**config.mk**
```make
export PLATFORM = ihp-sg13g2
export DESIGN_NAME = dm_arbiter
export DESIGN_NICKNAME = d
export VERILOG_FILES = /design/src/rtl/dm_arbiter.sv
export SDC_FILE = /design/constraint.sdc
export NUM_CORES = 1
export LEC_CHECK = 0
export BUFFER_PORTS_ARGS = -buffer_cell sg13g2_buf_2
export CORE_ASPECT_RATIO = 1.2
export CORE_MARGIN = 20
export CORE_UTILIZATION = 36
export CTS_BUF_LIST = sg13g2_buf_2 sg13g2_buf_4 sg13g2_buf_8
export DETAILED_ROUTE_END_ITERATION = 10
export GPL_ROUTABILITY_DRIVEN = 0
export PLACE_DENSITY = 0.8
export SLEW_MARGIN = 25
export SYNTH_ARGS = -nofsm -noshare
export SYNTH_HDL_FRONTEND = slang
export SYNTH_SLANG_ARGS = --single-unit
export TNS_END_PERCENT = 30
```
**constraint.sdc**
```tcl
create_clock -name clk -period 0.9 [get_ports clk]
set_input_delay 0.09 -clock clk [delete_from_list [all_inputs] [get_ports clk]]
set_output_delay 0.09 -clock clk [all_outputs]
set_load 0.05 [all_outputs]
```
**src/rtl/dm_arbiter.sv**
```systemverilog
// dm_arbiter: single-port data-memory arbiter between the M stage and one
// external bus master, with a bounded-starvation wait counter for the master.
module dm_arbiter #(
    parameter int unsigned STARVE_MAX = 4
) (
    input  logic        clk,
    input  logic        reset,
    input  logic        cpu_req,
    input  logic        cpu_we,
    input  logic        cpu_byte,
    input  logic [31:0] cpu_addr,
    input  logic [31:0] cpu_wd,
    output logic [31:0] cpu_rd,
    output logic        cpu_stall,
    input  logic        ext_req,
    input  logic        ext_we,
    input  logic        ext_byte,
    input  logic [31:0] ext_addr,
    input  logic [31:0] ext_wd,
    output logic        ext_gnt,
    output logic        ext_done,
    output logic [31:0] ext_rd,
    output logic        dm_we,
    output logic        dm_byte,
    output logic [31:0] dm_addr,
    output logic [31:0] dm_wd,
    input  logic [31:0] dm_rd
);

    typedef enum logic {
        S_IDLE = 1'b0,
        S_DONE = 1'b1
    } state_t;

    localparam logic [3:0] LP_STARVE = 4'(STARVE_MAX);
    localparam logic [3:0] LP_SAT    = 4'hF;

    state_t      r_state;
    state_t      w_state_nxt;
    logic [3:0]  r_wait_cnt;
    logic [3:0]  w_wait_nxt;
    logic [31:0] r_ext_rd;
    logic        w_ext_win;
    logic        w_cpu_lost;

    // Grant decision and next state; ext can only win from IDLE, out of reset
    always_comb begin
        w_ext_win   = 1'b0;
        w_state_nxt = r_state;
        if (reset && (r_state == S_IDLE) && ext_req &&
            (!cpu_req || (r_wait_cnt >= LP_STARVE))) begin
            w_ext_win = 1'b1;
        end
        case (r_state)
            S_IDLE:  w_state_nxt = w_ext_win ? S_DONE : S_IDLE;
            S_DONE:  w_state_nxt = S_IDLE;
            default: w_state_nxt = S_IDLE;
        endcase
    end

    // Starvation counter: counts IDLE cycles the pending ext request loses
    always_comb begin
        w_wait_nxt = r_wait_cnt;
        w_cpu_lost = ext_req && (r_state == S_IDLE) && cpu_req && !w_ext_win;
        if (w_ext_win || !ext_req) begin
            w_wait_nxt = 4'd0;
        end else if (w_cpu_lost && (r_wait_cnt != LP_SAT)) begin
            w_wait_nxt = r_wait_cnt + 4'd1;
        end
    end

    // DM port mux; write enable never follows a requester that lacks the port
    always_comb begin
        dm_we   = 1'b0;
        dm_byte = cpu_byte;
        dm_addr = cpu_addr;
        dm_wd   = cpu_wd;
        if (w_ext_win) begin
            dm_we   = ext_we;
            dm_byte = ext_byte;
            dm_addr = ext_addr;
            dm_wd   = ext_wd;
        end else if (reset) begin
            dm_we   = cpu_we & cpu_req;
        end
    end

    // Requester-facing outputs
    always_comb begin
        ext_gnt   = w_ext_win;
        cpu_stall = w_ext_win & cpu_req;
        cpu_rd    = (reset && !w_ext_win) ? dm_rd : 32'd0;
        ext_done  = (r_state == S_DONE);
        ext_rd    = r_ext_rd;
    end

    // State, wait counter and captured external read data
    always_ff @(posedge clk) begin
        if (!reset) begin
            r_state    <= S_IDLE;
            r_wait_cnt <= 4'd0;
            r_ext_rd   <= 32'd0;
        end else begin
            r_state    <= w_state_nxt;
            r_wait_cnt <= w_wait_nxt;
            if (w_ext_win) begin
                r_ext_rd <= dm_rd;
            end
        end
    end

endmodule

```
==> results.ini, run 1 <==
[die]
fp.dieW_um=146
core_area_um2=12700
die_area_um2=24300
row_count=32
io_pins=301
tapcell.inserted=0
start_util=0.379
die_h_um=167

[yosys]
synth_area_um2=4820
synth_top_area_share=0.376
syn-instance-count=283
syn_area_per_cell_um2=17.0
synth_top_cell_by_area=dfrbpq_1
ys_seq_area_frac=0.376
synth.yosys.warnings=1
synth_area_leaders=dfrbpq_1 (38%), mux2_1 (24%), nand2_1 (9.9%)
synth_ff_type=dfrbpq_1
yosysUniqueCellTypes=21
yosys.cell_count.top_type=nand2_1
postSynthRegisterBits=37
synth.top_cells.by_count=nand2_1 (66), mux2_1 (65), dfrbpq_1 (37), and2_1 (36), o21ai_1 (33)

[grt]
antenna_found_initial=0
grt_overall_usage=0.128
grt_remaining_overflow=0
grt_first_pass_wirelength_um=33000
grt_start_max_net_pins=9
grt_pass1_vias=3692

[worst_setup_path]
arrival_ns=1.26
regToRegEndpoint=ext_done$_SDFF_PP0_
critPathLaunch=ext_done$_SDFF_PP0_
reg2reg_setup_slack_ns=-0.43
worst-endpoint-required_ns=0.81
r2r_cells=14
crit-reg2reg-launch=ext_done$_SDFF_PP0_
worst_setup_sp_type=flop
kind_of_end_point_of_the_critical_path=primary output
worst-setup-path-type=reg -> out
worst_setup_path_endpoint=dm_wd[2]
worst-path-max-fanout=8

[clock_tree]
cts_tree=built
cts_htree_levels=3
cts_root_buf=buf_4
clockBufferDepth=2
clock_latency_ns=0.22
clock_sinks=37
clk_pin_slew_worst_paths_ns=0.04
tritoncts.num_buffers=9

[cells_and_area]
final_core_util=0.805
n_fill_cell=448
layout.nets=851
multi_input_area_um2=2620
finalInstanceArea_um2=10200
drive_gt1_frac=0.610
layout-area-overhead-vs-synth_pct=112
diodes=0
register_area_um2=1810

[sta]
rsz0062_at_grt=yes
max_clock_freq_mhz=740
hold_viol=0
clock-skew-final_ns=0.00501
setup_slack_ns=-0.451
tightest_slew_ns=0.198
worst_slew_margin_rel=0.921
finalMaxSlewViolations=0
drv_fanout=0
final_min_period_over_clock_period=1.50
timing.final.crit_period_ns=1.35
fin_setup_tns_ns=-45.02
finalSetupViolCount=137

[route]
routed_wirelength_um=24600
dr.pass1.iters=4
wl_metal3_um=12000
metal4_length_um=1050
vias=3629
drt-wirelength-per-cell_um=36.0
initialDrtViolationCount=212
drt.antenna.violating_nets=0
vias_per_cell=5.31
post-route-drc-count=0
routedLengthmetal2_um=11500

[power_and_ir_drop]
overall_power_mw=5.28
switchingPower_mw=1.52
switching_share=0.288
p_int_mw=3.76
pwr_density_cell_nw_per_um2=516
pwr-share-comb=0.412
power_leakage_nw=305
max-vdd-ir-drop_mv=8.17
pwr-share-clk=0.144
power.sequential.fraction=0.444

[placed_design]
dp_slack_ns=-0.269
place_hpwl_um=17500
dpl_cell_area_um2=8090
port-buffer-count=300

[worst_hold_path]
hold_path.class=in -> reg
hold_path_startpoint=dm_rd[13]

[run_status]
violations_in_the_final_reports=negative setup slack
run_status=complete, but fails checks

[job]
drv_cap=0

[layout by cell type (no fill, tap or decap)]
cell type	instances
and3_1	1
mux2_1	28
and2_2	9
nand3_1	4
mux2_2	37
nor2_2	1
nor2b_2	1
buf_8	97
buf_2	213
inv_1	5
a21o_1	1
buf_16	13
a21oi_2	3
nand2_1	60
buf_4	34
nand3b_1	1
tiehi	37
a21oi_1	2
nor3_1	2
nor2b_1	1
buf_1	27
and4_2	1
dfrbpq_2	1
nor2_1	2
and2_1	27
o21ai_1	33
a21o_2	1
dfrbpq_1	36
nand2_2	6
[what timing repair did]
item / CTS / global route
setup endpoints to repair: 136 / 137
pin swaps: 33 / 8
setup buffers: 17 / 2
gates resized for setup: 200 / 50
endpoints found under the hold margin: 0 / 0
hold buffers: 0 / 0
[power by group through the flow]
| stage | logic, mW | registers [mW] | clock network, mW |
|---|---|---|---|
| after floorplan | 0.868 | 2.48 | 0 |
| after global placement | 1.59 | 2.36 | 0 |
| after detailed placement | 1.62 | 2.37 | 0 |
| after CTS | 2.01 | 2.34 | 0.785 |
| after global routing | 2.25 | 2.34 | 0.845 |
| final | 2.18 | 2.34 | 0.759 |
[flip-flops by register name (all words and copies together) (netlist names)]
signal and cells:
r_wait_cnt 4, ext_rd 32, ext_done 1
[metal layers]
metal	GRT usage	part of all wire	up-vias
Metal5	0	0.00033	-
Metal4	0.00225	0.043	5
Metal3	0.217	0.49	136
Metal2	0.302	0.47	1735
Metal1	-	-	1753
[kinds of logic (layout without fill, tap and decap cells)]
| kind of cell | count (synthesis) | count (layout) | share of synthesized area |
|---|---|---|---|
| buffers and inverters | 24 | 389 | 0.103 |
| flip-flops | 37 | 37 | 0.376 |
| other | 1 | 37 | 0.00151 |
| AO/OA/AOI/OAI | 40 | 40 | 0.0790 |
| multiplexers | 65 | 65 | 0.245 |
| AND/OR/NAND/NOR | 116 | 116 | 0.196 |
[worst max-delay path: stages (launching register included)]
cell	delay, ns
dfrbpq_2	0.18
nand3b_1	0.15
a21oi_2	0.12
buf_8	0.12
buf_16	0.09
buf_8	0.07
mux2_1	0.19
buf_8	0.11
[area by class of cell]
| class | instances | area share |
|---|---|---|
| clock buffers | 9 | 0.0128 |
| clock inverters | 3 | 0.00160 |
| inverters | 2 | 0.00106 |
| multi-input cells | 221 | 0.256 |
| flip-flops and latches | 37 | 0.177 |
| tie cells | 37 | 0.0262 |
| repair buffers | 375 | 0.525 |
[worst min path at each step]
stage	endpoint	slack (ns)	cells after the start
floorplan	ext_done$_SDFF_PP0_	0.16	1
global placement	ext_rd[3]$_SDFFE_PN0P_	0.26	3
detailed placement	ext_rd[3]$_SDFFE_PN0P_	0.26	3
CTS	ext_rd[23]$_SDFFE_PN0P_	0.02	3
global route	ext_rd[3]$_SDFFE_PN0P_	0.02	3
finish	ext_rd[13]$_SDFFE_PN0P_	0.03	3
[per-stage QoR]
stage,hold WS (ns),cells
finish,0.0314,684
global route,0.0153,684
CTS,0.0186,683
detailed placement,0.258,655
global placement,0.256,655
floorplan,0.163,319
Power figures use the tool's default switching activity.
==> run 2, diff against run 1 <==
Settings changed: BUFFER_PORTS_ARGS -buffer_cell sg13g2_buf_2 to -buffer_cell sg13g2_buf_4, TNS_END_PERCENT 30 to 20.
==> run 2 against run 1 <==
Compared with the run above: the flow still finishes with violations (negative setup slack); via count shrank 5.8%; critical path depth did not move; largest power group unchanged; flip-flop and latch count stayed put; sequential share of layout area fell by 1.6 points; largest cell class unchanged; combinational power up 6%.
==> results.ini, run 2 (synthesis results as in run 1) <==
[power_and_ir_drop]
pwr_density_cell_nw_per_um2=480  ; -6.9%
pwr-share-comb=0.429  ; +0.017
p_int_mw=3.92  ; +4.2%
switching_share=0.275  ; -0.0130
pwr-share-clk=0.137  ; -0.007
switchingPower_mw=1.48  ; -2.3%
power.sequential.fraction=0.434  ; -0.010
max-vdd-ir-drop_mv=6.83  ; -16%
power_leakage_nw=275  ; -9.9%
overall_power_mw=5.40  ; +2.3%

[route]
vias_per_cell=5.10  ; -3.8%
post-route-drc-count=0  ; unchanged
drt-wirelength-per-cell_um=35.5  ; -1.2%
drt.antenna.violating_nets=0  ; unchanged
dr.pass1.iters=4  ; unchanged
vias=3419  ; -5.8%
initialDrtViolationCount=134  ; -37%
routed_wirelength_um=23800  ; -3.2%

[die]
die_h_um=167  ; unchanged
fp.dieW_um=146  ; unchanged
tapcell.inserted=0  ; unchanged
die_area_um2=24300  ; unchanged
io_pins=301  ; unchanged
core_area_um2=12700  ; unchanged
row_count=32  ; unchanged
start_util=0.379  ; unchanged

[job]
drv_cap=0  ; unchanged

[sta]
worst_slew_margin_rel=0.896  ; -0.0255
clock-skew-final_ns=0.00543  ; +0.000420 ns
fin_setup_tns_ns=-39.23  ; +5.79 ns
fin_hold_ws_ns=0.0288  ; -0.00256 ns
final_min_period_over_clock_period=1.45  ; -0.0469
tightest_slew_ns=0.262  ; +0.0639 ns
drv_fanout=0  ; unchanged
timing.final.crit_period_ns=1.31  ; -0.0422 ns
hold_viol=0  ; unchanged
finalSetupViolCount=136  ; -0.73%
finalMaxSlewViolations=0  ; unchanged
rsz0062_at_grt=yes
max_clock_freq_mhz=764  ; +3.2%
setup_slack_ns=-0.409  ; +0.0422 ns

[worst_setup_path]
arrival_ns=1.22  ; -0.04 ns
worst_setup_sp_type=flop
worst_path_largest_cell_delay_ns=0.19  ; about the same
worst-endpoint-required_ns=0.81  ; about the same
worst-path-buf-inv=4  ; unchanged
worstSetupPathDepth=7  ; unchanged
r2r_cells=10  ; -4
kind_of_end_point_of_the_critical_path=primary output
worst-setup-path-type=reg -> out
crit_slowest_cell=dfrbpq_2
worst-path-max-fanout=8  ; unchanged
cpLargestDelayFamily=buffers and inverters
cpMostUsedCell=buf_8
critical_path_cell_sequence=nand3b_1, a21oi_2, buf_8, buf_16, buf_8, mux2_1, buf_8

[grt]
grt_pass1_vias=3330  ; -9.8%
antenna_found_initial=0  ; unchanged
grt_start_max_net_pins=9  ; unchanged
grt_remaining_overflow=0  ; unchanged
grt_first_pass_wirelength_um=30700  ; -6.9%
grt_overall_usage=0.119  ; -0.00844

[cells_and_area]
finalInstanceArea_um2=11200  ; +9.9%
layout-area-overhead-vs-synth_pct=133
n_fill_cell=354  ; -21%
most_common_cell_after_layout_fill_and_taps_aside=buf_4
most_used_cells_in_the_layout_excluding_fill_and_tap_cells=buf_4 (239), buf_8 (94), nand2_1 (49)
largest_reg_flops=32  ; unchanged
drive_gt1_frac=0.607  ; -0.00219
diodes=0  ; unchanged
final_core_util=0.885  ; +0.0799
final-instance-count-excl-fill=670  ; -2.0%
layout.nets=837  ; -1.6%

[worst_hold_path]
hold_path.class=in -> reg
min_path_cells=3  ; unchanged

[clock_tree]
clock_sinks=37  ; unchanged
cts_tree=built
cts_root_buf=buf_4
clockBufferDepth=2  ; unchanged
cts_htree_levels=3  ; unchanged
clk_pin_slew_worst_paths_ns=0.04  ; about the same
tritoncts.num_buffers=9  ; unchanged
clock_latency_ns=0.22  ; about the same

[run_status]
violations_in_the_final_reports=negative setup slack
run_status=complete, but fails checks

[placed_design]
dp_slack_ns=-0.213  ; +0.0568 ns
place_hpwl_um=18800  ; +7.2%
dpl_cell_area_um2=9670  ; +20%
placed_cells=652  ; -0.46%
port-buffer-count=300  ; unchanged

[run 2: changes by cell type in the layout (fill, tap and decap cells not counted), sizes merged]
cell / change
buf: -14
[run 2: power by group through the flow]
stage          Clock (mW)  Sequential [mW]  Combinational, mW
5_1_grt             0.833             2.35               2.39
3_3_place_gp            0             2.37               1.91
2_1_floorplan           0             2.48              0.860
3_5_place_dp            0             2.37               1.93
6_report            0.742             2.34               2.31
4_1_cts             0.771             2.34               2.12
[run 2: cell type report]
type | instances | area, um^2 | area share
tie cells | 37 | 269 | 0.0239
inverters | 2 | 10.9 | 0.000968
repair buffers | 361 | 6370 | 0.566
clock inverters | 3 | 16.3 | 0.00145
multi-input cells | 221 | 2640 | 0.235
flip-flops and latches | 37 | 1820 | 0.161
clock buffers | 9 | 131 | 0.0116
[run 2: layer usage]
| metal | part of all wire | wire length (um) | GRT usage | vias up |
|---|---|---|---|---|
| Metal3 | 0.49 | 11600 | 0.209 | 121 |
| Metal4 | 0.023 | 539 | 0.00188 | 4 |
| Metal2 | 0.49 | 11700 | 0.273 | 1563 |
| Metal5 | 0.00050 | 12 | 0 | - |
| Metal1 | - | - | - | 1731 |
[run 2: tightest hold or removal path: cells and delay by family]
family / cells / cell delay (ns)
AND/OR/NAND/NOR: 1 / 0.03
AO/OA/AOI/OAI: 1 / 0.04
buffers and inverters: 1 / 0.06
[run 2: final timing paths]
kind / slack [ns] / endpoint / startpoint
setup / recovery: -0.41 / dm_addr[30] / ext_done$_SDFF_PP0_
setup reg to reg: -0.23 / ext_rd[24]$_SDFFE_PN0P_ / ext_done$_SDFF_PP0_
hold reg to reg: 0.30 / ext_rd[13]$_SDFFE_PN0P_ / ext_rd[13]$_SDFFE_PN0P_
hold / removal: 0.03 / ext_rd[25]$_SDFFE_PN0P_ / dm_rd[25]
[run 2: timing repair]
action,4_1_cts,5_1_grt
endpoints found under the setup margin,135,136
gates resized for setup,85,70
setup buffers,5,1
pin swaps,12,5
gates cloned,0,0
hold buffers,0,0
hold endpoints to repair,0,0
==> run 3, diff against run 2 <==
Settings changed: CORE_UTILIZATION 36 to 40, PLACE_DENSITY 0.8 to unset, PLACE_DENSITY_LB_ADDON set to 0.05, REMOVE_ABC_BUFFERS set to 1.
Clock period 0.9 ns to 1.5 ns, I/O delays scaled along.
==> run 3 against run 2 <==
Compared with the run above: the run now ends clean; utilization decreased by 6.5 points; highest routed layer unchanged; largest power group unchanged; die area shrank 7.5%; non-clock buffer count down 14; via count is 7.9% lower; combinational power down 51%.
==> results.ini, run 3 (synthesis results as in run 1) <==
[sta]
rsz0062_at_grt=yes
max_clock_freq_mhz=700
tightest_slew_ns=0.186  ; -0.0753 ns
timing.final.crit_period_ns=1.43
finalSetupViolCount=0  ; -100%
final_min_period_over_clock_period=0.952
fin_setup_tns_ns=0  ; +39.23 ns
finalMaxSlewViolations=0  ; unchanged
hold_viol=0  ; unchanged
setup_slack_ns=0.0719  ; +0.481 ns
clock-skew-final_ns=0.00278  ; -0.00265 ns
drv_fanout=0  ; unchanged
worst_slew_margin_rel=0.926  ; +0.0300
fin_hold_ws_ns=0.0889  ; +0.0601 ns

[worst_setup_path]
critical_path_cell_sequence=nand3b_1, a21oi_2, buf_8, buf_2, mux2_1, buf_4
regToRegEndpoint=ext_rd[6]$_SDFFE_PN0P_
worst_setup_sp_type=flop
worst-setup-path-type=reg -> out
worst-path-max-fanout=8  ; unchanged
critPathLaunch=ext_done$_SDFF_PP0_
worst_setup_path_endpoint=dm_wd[24]
worst-endpoint-required_ns=1.35  ; +0.54 ns
kind_of_end_point_of_the_critical_path=primary output
crit_slowest_cell=dfrbpq_2
crit-reg2reg-launch=ext_done$_SDFF_PP0_
arrival_ns=1.28  ; +0.06 ns
reg2reg_setup_slack_ns=0.27  ; +0.50 ns
worst_path_largest_cell_delay_ns=0.20  ; about the same
r2r_cells=8  ; -2

[power_and_ir_drop]
pwr-share-clk=0.150  ; +0.013
switchingPower_mw=0.829  ; -44%
max-vdd-ir-drop_mv=2.91  ; -57%
power_leakage_nw=234  ; -15%
pwr_density_cell_nw_per_um2=311  ; -35%
overall_power_mw=2.99  ; -45%
power.sequential.fraction=0.471  ; +0.037
switching_share=0.278  ; +0.00297
p_int_mw=2.16  ; -45%
pwr-share-comb=0.378  ; -0.051

[route]
drt.antenna.violating_nets=0  ; unchanged
drt-wirelength-per-cell_um=32.5  ; -8.5%
dr.pass1.iters=4  ; unchanged
vias_per_cell=4.80  ; -6.0%
post-route-drc-count=0  ; unchanged
initialDrtViolationCount=115  ; -14%
routed_wirelength_um=21300  ; -10%
vias=3148  ; -7.9%

[clock_tree]
clockBufferDepth=2  ; unchanged
clock_sinks=37  ; unchanged
cts_tree=built
tritoncts.num_buffers=9  ; unchanged
cts_root_buf=buf_4
hold_buffers=0  ; unchanged
cts_htree_levels=3  ; unchanged
clock_latency_ns=0.22  ; about the same
clk_pin_slew_worst_paths_ns=0.04  ; about the same

[cells_and_area]
most_used_cells_in_the_layout_excluding_fill_and_tap_cells=buf_4 (314), nand2_1 (66), mux2_1 (65)
drive_gt1_frac=0.503  ; -0.104
layout-area-overhead-vs-synth_pct=98.8
largest_reg_flops=32  ; unchanged
most_common_cell_after_layout_fill_and_taps_aside=buf_4
layout.nets=823  ; -1.7%
diodes=0  ; unchanged
finalInstanceArea_um2=9590  ; -15%

[grt]
grt_pass1_vias=3503  ; +5.2%
grt_overall_usage=0.128  ; +0.00911
antenna_found_initial=0  ; unchanged
grt_start_max_net_pins=9  ; unchanged
grt_first_pass_wirelength_um=29900  ; -2.6%
grt_remaining_overflow=0  ; unchanged

[placed_design]
port-buffer-count=300  ; unchanged
dpl_cell_area_um2=9300  ; -3.8%
place_hpwl_um=19300  ; +2.8%
dp_slack_ns=0.189  ; +0.402 ns

[die]
tapcell.inserted=0  ; unchanged
die_area_um2=22500  ; -7.5%
die_h_um=160  ; -3.9%
core_area_um2=11700  ; -8.0%
io_pins=301  ; unchanged
start_util=0.412  ; +0.0329
row_count=31  ; -3.1%
fp.dieW_um=140  ; -3.7%

[run_status]
run_status=complete, no violations

[job]
drv_cap=0  ; unchanged

[worst_hold_path]
hold_path_startpoint=dm_rd[24]
hold_path.class=in -> reg

==> run 3: cell count changes in the layout (fill, tap and decap cells not counted), sizes merged <==
cell / before / now
buf: 370 / 356
==> run 3: timing repair <==
item,4_1_cts,5_1_grt
cloned,0,0
setup buffers,0,11
pin swaps,0,1
gates resized for setup,5,11
endpoints found under the setup margin,39,80
==> run 3: routing by layer <==
| layer | global-route usage | wire (um) | part of all wire | up-vias |
|---|---|---|---|---|
| Metal5 | 0.00128 | 59 | 0.0028 | - |
| Metal4 | 0.00661 | 433 | 0.020 | 2 |
| Metal3 | 0.224 | 10500 | 0.49 | 52 |
| Metal1 | - | - | - | 1686 |
| Metal2 | 0.290 | 10300 | 0.48 | 1408 |
==> run 3: critical path, delay by kind of cell (launching register included) <==
| kind | cells | cell delay, ns |
|---|---|---|
| AO/OA/AOI/OAI | 1 | 0.15 |
| AND/OR/NAND/NOR | 1 | 0.14 |
| flip-flops | 1 | 0.20 |
| multiplexers | 1 | 0.19 |
| buffers and inverters | 3 | 0.37 |
==> run 3: how the worst min path moves through the flow <==
stage                         endpoint  slack [ns]  depth (start not counted)
6_report       ext_rd[24]$_SDFFE_PN0P_        0.09                          3
5_1_grt        ext_rd[27]$_SDFFE_PN0P_        0.07                          3
4_1_cts        ext_rd[21]$_SDFFE_PN0P_        0.08                          3
3_5_place_dp   ext_rd[10]$_SDFFE_PN0P_        0.29                          2
3_3_place_gp   ext_rd[26]$_SDFFE_PN0P_        0.28                          2
2_1_floorplan      ext_done$_SDFF_PP0_        0.22                          1
==> run 3: area by class of cell <==
class	instances	area, um^2
clock buffer	9	131
clock inverter	3	16.3
fill	498	2110
inverter	2	10.9
multi-input combinational	221	2500
sequential	37	1820
tie	37	269
timing repair buffer	347	4840
==> run 3: power by group through the flow <==
stage                     sequential, mW  clock [mW]  combinational (mW)
after floorplan                     1.49           0               0.489
after global placement              1.42           0                1.10
after detailed placement            1.42           0                1.12
after CTS                           1.41       0.455                1.12
after global routing                1.41       0.493                1.18
final                               1.41       0.449                1.13
==> run 3: per-stage QoR <==
| stage | cells | utilization |
|---|---|---|
| floorplan | 297 | - |
| global placement | 633 | 0.795 |
| detailed placement | 633 | 0.795 |
| CTS | 645 | 0.809 |
| global route | 656 | 0.819 |
| finish | 656 | 0.819 |
